[src/rtl/w5300_seq.sv]
// W5300 8-bit host-interface bus-cycle sequencer: times /CS, /RD, /WR for Z80 byte accesses.
// Optional interrupt-register poller and Z80/poller arbitration enabled by `define W5300_SEQ_POLL_EN.
module w5300_seq #(
    parameter int          SETUP_CYC   = 1,
    parameter int          STROBE_CYC  = 4,
    parameter int          HOLD_CYC    = 1,
    parameter int          POLL_PERIOD = 1024,
    parameter logic [9:0]  POLL_ADDR   = 10'h003
) (
    input  logic        fclk,
    input  logic        rst_n,
    input  logic        z_req,
    input  logic        z_wr,
    input  logic [9:0]  z_addr,
    input  logic [7:0]  z_wdata,
    output logic        z_ack,
    output logic [7:0]  z_rdata,
    output logic [9:0]  w_addr,
    output logic        w_cs_n,
    output logic        w_rd_n,
    output logic        w_wr_n,
    output logic [7:0]  w_dout,
    output logic        w_doe,
    input  logic [7:0]  w_din,
    output logic        irq
);

    typedef enum logic [1:0] {IDLE = 2'd0, SETUP = 2'd1, STROBE = 2'd2, HOLD = 2'd3} state_t;

    localparam logic [3:0] SETUP_LD  = 4'(SETUP_CYC - 1);
    localparam logic [3:0] STROBE_LD = 4'(STROBE_CYC - 1);
    localparam logic [3:0] HOLD_LD   = 4'(HOLD_CYC - 1);

    state_t      state_r, state_s;
    logic [3:0]  cnt_r, cnt_s;
    logic        dir_r, dir_s;
    logic        own_poll_r;
    logic        grant_z_s, grant_p_s;
    logic        cap_s, done_s;

`ifdef W5300_SEQ_POLL_EN
    localparam int PW = (POLL_PERIOD > 2) ? $clog2(POLL_PERIOD) : 1;
    localparam logic [PW-1:0] POLL_LAST = PW'(POLL_PERIOD - 1);

    logic [PW-1:0] poll_cnt_r;
    logic          poll_pend_r;
    logic [7:0]    poll_reg_r;
`else
    logic          unused_poll_cfg_s;

    // Poller parameters are accepted for drop-in compatibility but have no effect here.
    assign unused_poll_cfg_s = (POLL_PERIOD > 0);
`endif

    // Owner selection; a still-high z_req during the ack cycle is stale and must not start a cycle.
    always_comb begin
        grant_z_s = (state_r == IDLE) && !z_ack && z_req;
`ifdef W5300_SEQ_POLL_EN
        grant_p_s = (state_r == IDLE) && !z_ack && !z_req && poll_pend_r;
`else
        grant_p_s = 1'b0;
`endif
        if (grant_z_s) begin
            dir_s = z_wr;
        end else if (grant_p_s) begin
            dir_s = 1'b0;
        end else begin
            dir_s = dir_r;
        end
    end

    // Next-state and phase counter: each state lasts N cycles, counter loads N-1 on entry.
    always_comb begin
        state_s = state_r;
        cnt_s   = cnt_r;
        cap_s   = 1'b0;
        done_s  = 1'b0;
        case (state_r)
            IDLE: begin
                if (grant_z_s || grant_p_s) begin
                    state_s = SETUP;
                    cnt_s   = SETUP_LD;
                end else begin
                    state_s = IDLE;
                end
            end
            SETUP: begin
                if (cnt_r == 4'd0) begin
                    state_s = STROBE;
                    cnt_s   = STROBE_LD;
                end else begin
                    cnt_s = cnt_r - 4'd1;
                end
            end
            STROBE: begin
                if (cnt_r == 4'd0) begin
                    state_s = HOLD;
                    cnt_s   = HOLD_LD;
                    cap_s   = !dir_r;
                end else begin
                    cnt_s = cnt_r - 4'd1;
                end
            end
            HOLD: begin
                if (cnt_r == 4'd0) begin
                    state_s = IDLE;
                    done_s  = 1'b1;
                end else begin
                    cnt_s = cnt_r - 4'd1;
                end
            end
            default: begin
                state_s = IDLE;
                cnt_s   = 4'd0;
            end
        endcase
    end

    // State, holding registers and bus strobes; strobes are decoded from the next state so they are registered.
    always_ff @(posedge fclk or negedge rst_n) begin
        if (!rst_n) begin
            state_r    <= IDLE;
            cnt_r      <= 4'd0;
            dir_r      <= 1'b0;
            own_poll_r <= 1'b0;
            w_addr     <= 10'd0;
            w_dout     <= 8'd0;
            w_cs_n     <= 1'b1;
            w_rd_n     <= 1'b1;
            w_wr_n     <= 1'b1;
            w_doe      <= 1'b0;
            z_ack      <= 1'b0;
            z_rdata    <= 8'd0;
        end else begin
            state_r <= state_s;
            cnt_r   <= cnt_s;
            dir_r   <= dir_s;
            if (grant_z_s) begin
                own_poll_r <= 1'b0;
                w_addr     <= z_addr;
                w_dout     <= z_wr ? z_wdata : w_dout;
            end else if (grant_p_s) begin
                own_poll_r <= 1'b1;
                w_addr     <= POLL_ADDR;
            end
            w_cs_n  <= (state_s == IDLE);
            w_rd_n  <= !((state_s == STROBE) && !dir_s);
            w_wr_n  <= !((state_s == STROBE) && dir_s);
            w_doe   <= (state_s != IDLE) && dir_s;
            z_ack   <= done_s && !own_poll_r;
            if (cap_s && !own_poll_r) begin
                z_rdata <= w_din;
            end
        end
    end

`ifdef W5300_SEQ_POLL_EN
    // Poll timer; a wrap while a poll is still pending is absorbed so at most one poll is outstanding.
    always_ff @(posedge fclk or negedge rst_n) begin
        if (!rst_n) begin
            poll_cnt_r  <= '0;
            poll_pend_r <= 1'b0;
            poll_reg_r  <= 8'd0;
            irq         <= 1'b0;
        end else begin
            poll_cnt_r <= (poll_cnt_r == POLL_LAST) ? '0 : poll_cnt_r + 1'b1;
            if (poll_cnt_r == POLL_LAST) begin
                poll_pend_r <= 1'b1;
            end else if (grant_p_s) begin
                poll_pend_r <= 1'b0;
            end
            if (cap_s && own_poll_r) begin
                poll_reg_r <= w_din;
            end
            if (done_s && own_poll_r) begin
                irq <= (poll_reg_r != 8'd0);
            end
        end
    end
`else
    assign irq = 1'b0;
`endif

endmodule
[config.mk]
export PLATFORM = asap7
export DESIGN_NAME = w5300_seq
export DESIGN_NICKNAME = d
export VERILOG_FILES = /design/src/rtl/w5300_seq.sv
export SDC_FILE = /design/constraint.sdc
export NUM_CORES = 1
export LEC_CHECK = 0
export ABC_AREA = 0
export BUFFER_PORTS_ARGS = -buffer_cell BUFx2_ASAP7_75t_R
export CAP_MARGIN = 20
export CELL_PAD_IN_SITES_DETAIL_PLACEMENT = 0
export CELL_PAD_IN_SITES_GLOBAL_PLACEMENT = 1
export CORE_MARGIN = 1.2
export CORE_UTILIZATION = 37
export CORNER = BC
export DETAILED_ROUTE_END_ITERATION = 8
export PLACE_DENSITY = 0.75
export SLEW_MARGIN = 20
export SYNTH_ARGS = -nofsm -noshare
export SYNTH_HDL_FRONTEND = slang
export SYNTH_SLANG_ARGS = --single-unit
[constraint.sdc]
# times in ps, capacitances in fF
create_clock -name fclk -period 150 [get_ports fclk]
set_clock_uncertainty 5 [all_clocks]
set_input_delay 0 -clock fclk [delete_from_list [all_inputs] [get_ports fclk]]
set_output_delay 0 -clock fclk [all_outputs]
set_load 5 [all_outputs]
==> metrics.cfg, run 1 <==
[status]
status = finished with violations
violations = setup timing

[power_and_ir_drop]
leakage_nw = 20.8
ir_worst_vdd_mv = 12.0
powerDensity_mw_per_mm2 = 54100

[yosys]
synth_fa_ha_area_share_pct = 0
yosysSeqAreaShare_pct = 55.2
ys_ff_latch = 38
async_flop_share_pct = 100
avgSynthCellArea_sq_um = 0.147
synth_compound_area_share_pct = 16.6
synthXorXnorAreaFrac_pct = 0.615
netlist_instances = 177
synth_warnings = 1
synth_cell_types = 28
syn-cell-area_sq_um = 26.1
synth_comb_area_leader = simple AND/OR/NAND/NOR gates
synth_ff_type = DFFASRHQNx1
yosys.area_share.simple_pct = 17.4

[layout]
fillerInstances = 375
diodes = 0
drive_gt1_share_pct = 56.3
area_growth_pct = 62.5
fin_nets = 404

[setup_path]
path_class = flop to flop
rr_worst_depth = 4
arrival_ps = 184
start_kind = flop
end_kind = flop
crit_required_ps = 180
worstPathMaxFanout = 7

[clocking]
cts_sinks = 38
clk_latency_ps = 38
cts_tree = done
htreeDepth = 2
cts_root_buf = BUFx2
clk_pin_slew_ps = 25
clockBufferDepth = 2
cts_buffers = 5

[place]
numPortBuffers = 60
dp_hpwl_um = 390
dp_slack_ps = -6.01
gp_congestion = 0.516

[sta]
max_clock_freq_mhz = 6520
max_slew.worst_pin.slew_ps = 88.3
hold_viol = 0
drv_slew = 0
slew-limit-headroom_pct = 72.4
fin_setup_tns_ps = -9.49
setup_viol = 11
post-route-worst-setup-slack_ps = -3.33
fin_crit_ps = 153
rsz0062_at_grt = yes
post-route-period-util_pct = 102

[routing]
vias_per_cell = 5.31
routed_wl_um = 597
dr.pass1.iters = 3
ant_nets = 0
avgRoutedWirePerCell_um = 1.37
via_count = 2312
post-route-drc-count = 0
drt_iter0_drc = 7

[global_routing]
overflow = 0
grt_pass1_wl_um = 987
grt_pass1_vias = 2234
grtUsageTotal_pct = 6.62
grt_max_degree = 28

[die]
row_count = 30
start_util_pct = 38.7
core_sq_um = 67.4
dieArea_sq_um = 117
die_x_um = 10.8
die_y_um = 10.8
io_pins = 62

[hold_path]
min-delay-path-class = input pin to flop
holdPathStages = 5

[flow_run]
cap_violations = 0

-- cell families (layout without fill, tap and decap cells) --
logic type	after synthesis	after routing
flops	38	38
compound gates	43	43
buf+inv	46	206
xor+xnor	1	1
other cells	2	39
simple gates	47	48
-- synthesized netlist by cell type, types with 2 or more instances --
cell / count / area share, %
DFFASRHQNx1: 38 / 55
INVx1: 38 / 6.4
AO21x1: 18 / 6.0
AO21x2: 13 / 5.1
NOR2x1: 12 / 4.0
AND2x2: 11 / 3.7
AND4x1: 8 / 3.1
NAND2x1: 6 / 2.0
BUFx6f: 4 / 2.2
OA21x2: 4 / 1.6
BUFx2: 3 / 0.84
AND4x2: 2 / 0.89
OAI21x1: 2 / 0.89
OR2x2: 2 / 0.67
OR3x1: 2 / 0.67
OR4x1: 2 / 0.78
-- state kept, by name, summed over array words and instances (netlist names) --
name / count
state_r: 2
z_ack: 1
dir_r: 1
w_cs_n: 1
cnt_r: 4
z_rdata: 8
w_wr_n: 1
w_doe: 1
w_dout: 8
w_addr: 10
w_rd_n: 1
-- what timing repair did --
item | CTS | global route
pin swaps | 5 | 5
endpoints found under the setup margin | 32 | 22
setup buffers | 4 | 1
resized for setup | 11 | 6
hold buffers | 79 | 0
cloned | 2 | 0
hold endpoints to repair | 64 | 0
-- critical path, cell delays in order (launching register included) --
cell	delay, ps
DFFASRHQNx1	50
AND4x2	43
BUFx6f	22
NOR2x1	8
AO21x2	19
-- stage by stage --
| stage | instance area, sq um | instances | hold slack, ps | power (mW) | utilization (%) |
|---|---|---|---|---|---|
| after floorplan | 27.7 | 214 | -30.8 | 1.62 | - |
| after global placement | 34.4 | 341 | 10.2 | 1.90 | 51.1 |
| after detailed placement | 34.4 | 341 | 10.4 | 1.90 | 51.1 |
| after CTS | 42.0 | 434 | 0.0332 | 2.27 | 62.3 |
| after global routing | 42.4 | 435 | 0.642 | 2.38 | 62.9 |
| final | 42.4 | 435 | 1.44 | 2.30 | 62.9 |
-- area by class of cell --
cell class / count / area [sq um] / area share [%]
Clock buffer: 8 / 0.846 / 1.99
Inverter: 38 / 1.66 / 3.92
Multi-Input combinational cell: 92 / 9.65 / 22.8
Sequential cell: 38 / 14.4 / 34.0
Tap cell: 60 / 1.75 / 4.13
Tie cell: 39 / 1.71 / 4.02
Timing Repair Buffer: 160 / 12.4 / 29.2
-- layer usage --
metal | GRT usage, % | wire length [um] | up-vias
M7 | 0 | 0 | -
M2 | 13.9 | 217 | 1257
M5 | 2.13 | 25 | 0
M1 | - | - | 921
M3 | 13.4 | 292 | 107
M4 | 2.91 | 62 | 27
M6 | 0 | 0 | 0
-- path summary, 6_finish.rpt --
kind	from	to	slack, ps
hold reg to reg	w_dout[1]$_DFFE_PN0P_	w_dout[1]$_DFFE_PN0P_	43
min in group asynchronous	rst_n	cnt_r[3]$_DFFE_PN0P_	11
setup reg to reg	state_r[1]$_DFF_PN0_	w_addr[9]$_DFFE_PN0P_	-3
setup / recovery	state_r[1]$_DFF_PN0_	w_addr[9]$_DFFE_PN0P_	-3
hold / removal	w_din[5]	z_rdata[5]$_DFFE_PN0P_	1
max in group asynchronous	rst_n	w_addr[1]$_DFFE_PN0P_	88
-- power by group --
part	switching (mW)	internal [mW]
logic	0.700	0.634
registers	0.106	0.605
clock network	0.122	0.128
total	0.928	1.37
-- cells in the final DEF, fill, tap and decap left out --
cell / instances
AND4x1: 8
TIEHIx1: 38
OAI21x1: 2
BUFx3: 14
BUFx12: 1
OR2x2: 2
NAND2x2: 2
TIELOx1: 1
DFFASRHQNx1: 38
OA21x2: 4
NOR2x1: 8
OA211x2: 1
AND2x2: 9
OR3x1: 2
XNOR2x2: 1
BUFx2: 145
AND2x4: 2
AO32x1: 1
NAND2x1: 4
AND4x2: 3
AO21x2: 13
BUFx6f: 7
OR4x1: 2
AOI21x1: 1
BUFx8: 1
NOR2x2: 4
AO21x1: 18
AO22x1: 1
AOI22x1: 1
OR5x2: 1
AND5x2: 1
INVx1: 38
AOI211x1: 1
Note: power is estimated with default switching activity, not from simulation.
==> run 2, diff against run 1 <==
--- a/config.mk
+++ b/config.mk
@@ -14,7 +14,8 @@
 export CORE_UTILIZATION = 37
 export CORNER = BC
 export DETAILED_ROUTE_END_ITERATION = 8
-export PLACE_DENSITY = 0.75
+export PLACE_DENSITY = 0.89
+export RECOVER_POWER = 25
 export SLEW_MARGIN = 20
 export SYNTH_ARGS = -nofsm -noshare
 export SYNTH_HDL_FRONTEND = slang
==> run 2 against run 1 <==
  * The flow still finishes with violations (setup timing)
  * Highest routed layer unchanged
  * Register-to-register slack is essentially flat
  * Sequential share of layout area grew 0.76 points
  * Die area is the same
  * Power shrank 2.5%
  * Sequential power is essentially flat
  * Utilization shrank 1.4 points
  * Design area shrank 2.2%
  * Count of clock-buffer cells in the layout is the same
  * Worst hold slack gained 0.22 ps
==> metrics.cfg, run 2 (synthesis results as in run 1) <==
[status]
status = finished with violations
violations = setup timing

[power_and_ir_drop]
ir_worst_vdd_mv = 11.2
p_total_mw = 2.24
leakage_nw = 20.0
powerDensity_mw_per_mm2 = 54000

[layout]
reg_top3 = w_addr x10, w_dout x8, z_rdata x8
fin_util_pct = 61.6
fillerInstances = 358
largest_reg_flops = 10
area_growth_pct = 58.9
diodes = 0
final_cell_mix = 144 x BUFx2, 38 x INVx1, 38 x DFFASRHQNx1, 38 x TIEHIx1, 18 x AO21x1
fin_cells = 429
regMostFlops = w_addr
fin_nets = 398
layout_commonest_cell = BUFx2
drive_gt1_share_pct = 53.9

[setup_path]
start_kind = flop
cp_top_family = flip-flops
max_stage_delay_ps = 56
arrival_ps = 184
path_depth = 3
crit_required_ps = 181
end_kind = flop
rr_worst_depth = 3
worstPathMaxFanout = 8
slowest_stage = DFFASRHQNx1
worst-path-buf-inv = 1
crit_chain = BUFx3 > OR5x2 > AO21x2
path_class = flop to flop

[die]
dieArea_sq_um = 117
die_y_um = 10.8
start_util_pct = 38.7
die_x_um = 10.8
io_pins = 62
core_sq_um = 67.4
row_count = 30

[routing]
avgRoutedWirePerCell_um = 1.45
via_count = 2300
routed_wl_um = 620
drt_iter0_drc = 29
post-route-drc-count = 0
vias_per_cell = 5.36
dr.pass1.iters = 3
ant_nets = 0

[sta]
drv_slew = 0
max_clock_freq_mhz = 6560
setup_viol = 8
fin_crit_ps = 152
slew-limit-headroom_pct = 72.2
rsz0062_at_grt = yes
max_slew.worst_pin.slew_ps = 88.8
hold_viol = 0
post-route-worst-setup-slack_ps = -2.32
post-route-period-util_pct = 102

[global_routing]
grt_max_degree = 25
grtUsageTotal_pct = 6.79
overflow = 0
grt_pass1_wl_um = 1010
grt_pass1_vias = 2330

[place]
numPortBuffers = 60
dp_hpwl_um = 421
gp_congestion = 0.522
placed_cells = 341

[clocking]
cts_root_buf = BUFx2
htreeDepth = 2
clk_latency_ps = 38
cts_tree = done
clk_pin_slew_ps = 25
cts_sinks = 38
cts_buffers = 5
clockBufferDepth = 2

[hold_path]
min-delay-path-class = input pin to flop
holdPathStages = 5

[flow_run]
cap_violations = 0

-- run 2: worst paths after layout --
check                      slack (ps)                  start                endpoint
max                                -2   state_r[1]$_DFF_PN0_  z_rdata[5]$_DFFE_PN0P_
min                                 2               w_din[5]  z_rdata[5]$_DFFE_PN0P_
max reg2reg                        -2   state_r[1]$_DFF_PN0_  z_rdata[5]$_DFFE_PN0P_
min reg2reg                        43  w_dout[0]$_DFFE_PN0P_   w_dout[0]$_DFFE_PN0P_
max in group asynchronous          86                  rst_n        w_wr_n$_DFF_PN1_
min in group asynchronous           8                  rst_n   w_dout[1]$_DFFE_PN0P_
-- run 2: report_power, final --
group	internal [mW]	switching, mW	leakage (nW)
Combinational	0.590	0.685	15.0
Clock	0.128	0.123	0.641
Sequential	0.605	0.106	4.33
-- run 2: worst min-delay path, stage by stage --
cell and delay, ps:
BUFx2 10, BUFx2 12, BUFx2 12, AND4x1 11, AO21x2 14
-- run 2: stage by stage --
stage	instance area (sq um)	setup slack (ps)	hold slack, ps	TNS, ps
5_1_grt	41.5	-6.14	0.200	-106
3_5_place_dp	34.5	-2.99	9.67	-14.6
2_1_floorplan	27.7	-7.96	-30.8	-35.9
3_3_place_gp	34.5	-0.786	9.21	-1.47
4_1_cts	41.4	-2.17	0.230	-14.4
6_report	41.5	-2.32	1.66	-10.8
-- run 2: routing by layer --
layer | track usage [%] | wire length (um) | vias up
M6 | 0 | 0 | 0
M7 | 0 | 0 | -
M1 | - | - | 909
M2 | 12.9 | 204 | 1216
M3 | 14.9 | 317 | 145
M5 | 2.09 | 23 | 0
M4 | 3.01 | 74 | 30
-- run 2: final cells by class --
class / instances / area, sq um / area share, %
tie: 39 / 1.71 / 4.11
multi-input combinational: 92 / 9.35 / 22.5
inverter: 38 / 1.66 / 4.01
clock buffer: 8 / 0.846 / 2.04
tap: 60 / 1.75 / 4.22
timing repair buffer: 154 / 11.8 / 28.3
sequential: 38 / 14.4 / 34.7
-- run 2: what timing repair did --
item                       CTS  global route
gates resized for setup      6             0
gates cloned                 1             0
setup buffers                2             0
pin swaps                    6             5
setup endpoints to repair   21            31
hold buffers                76             1
hold endpoints to repair    57             1
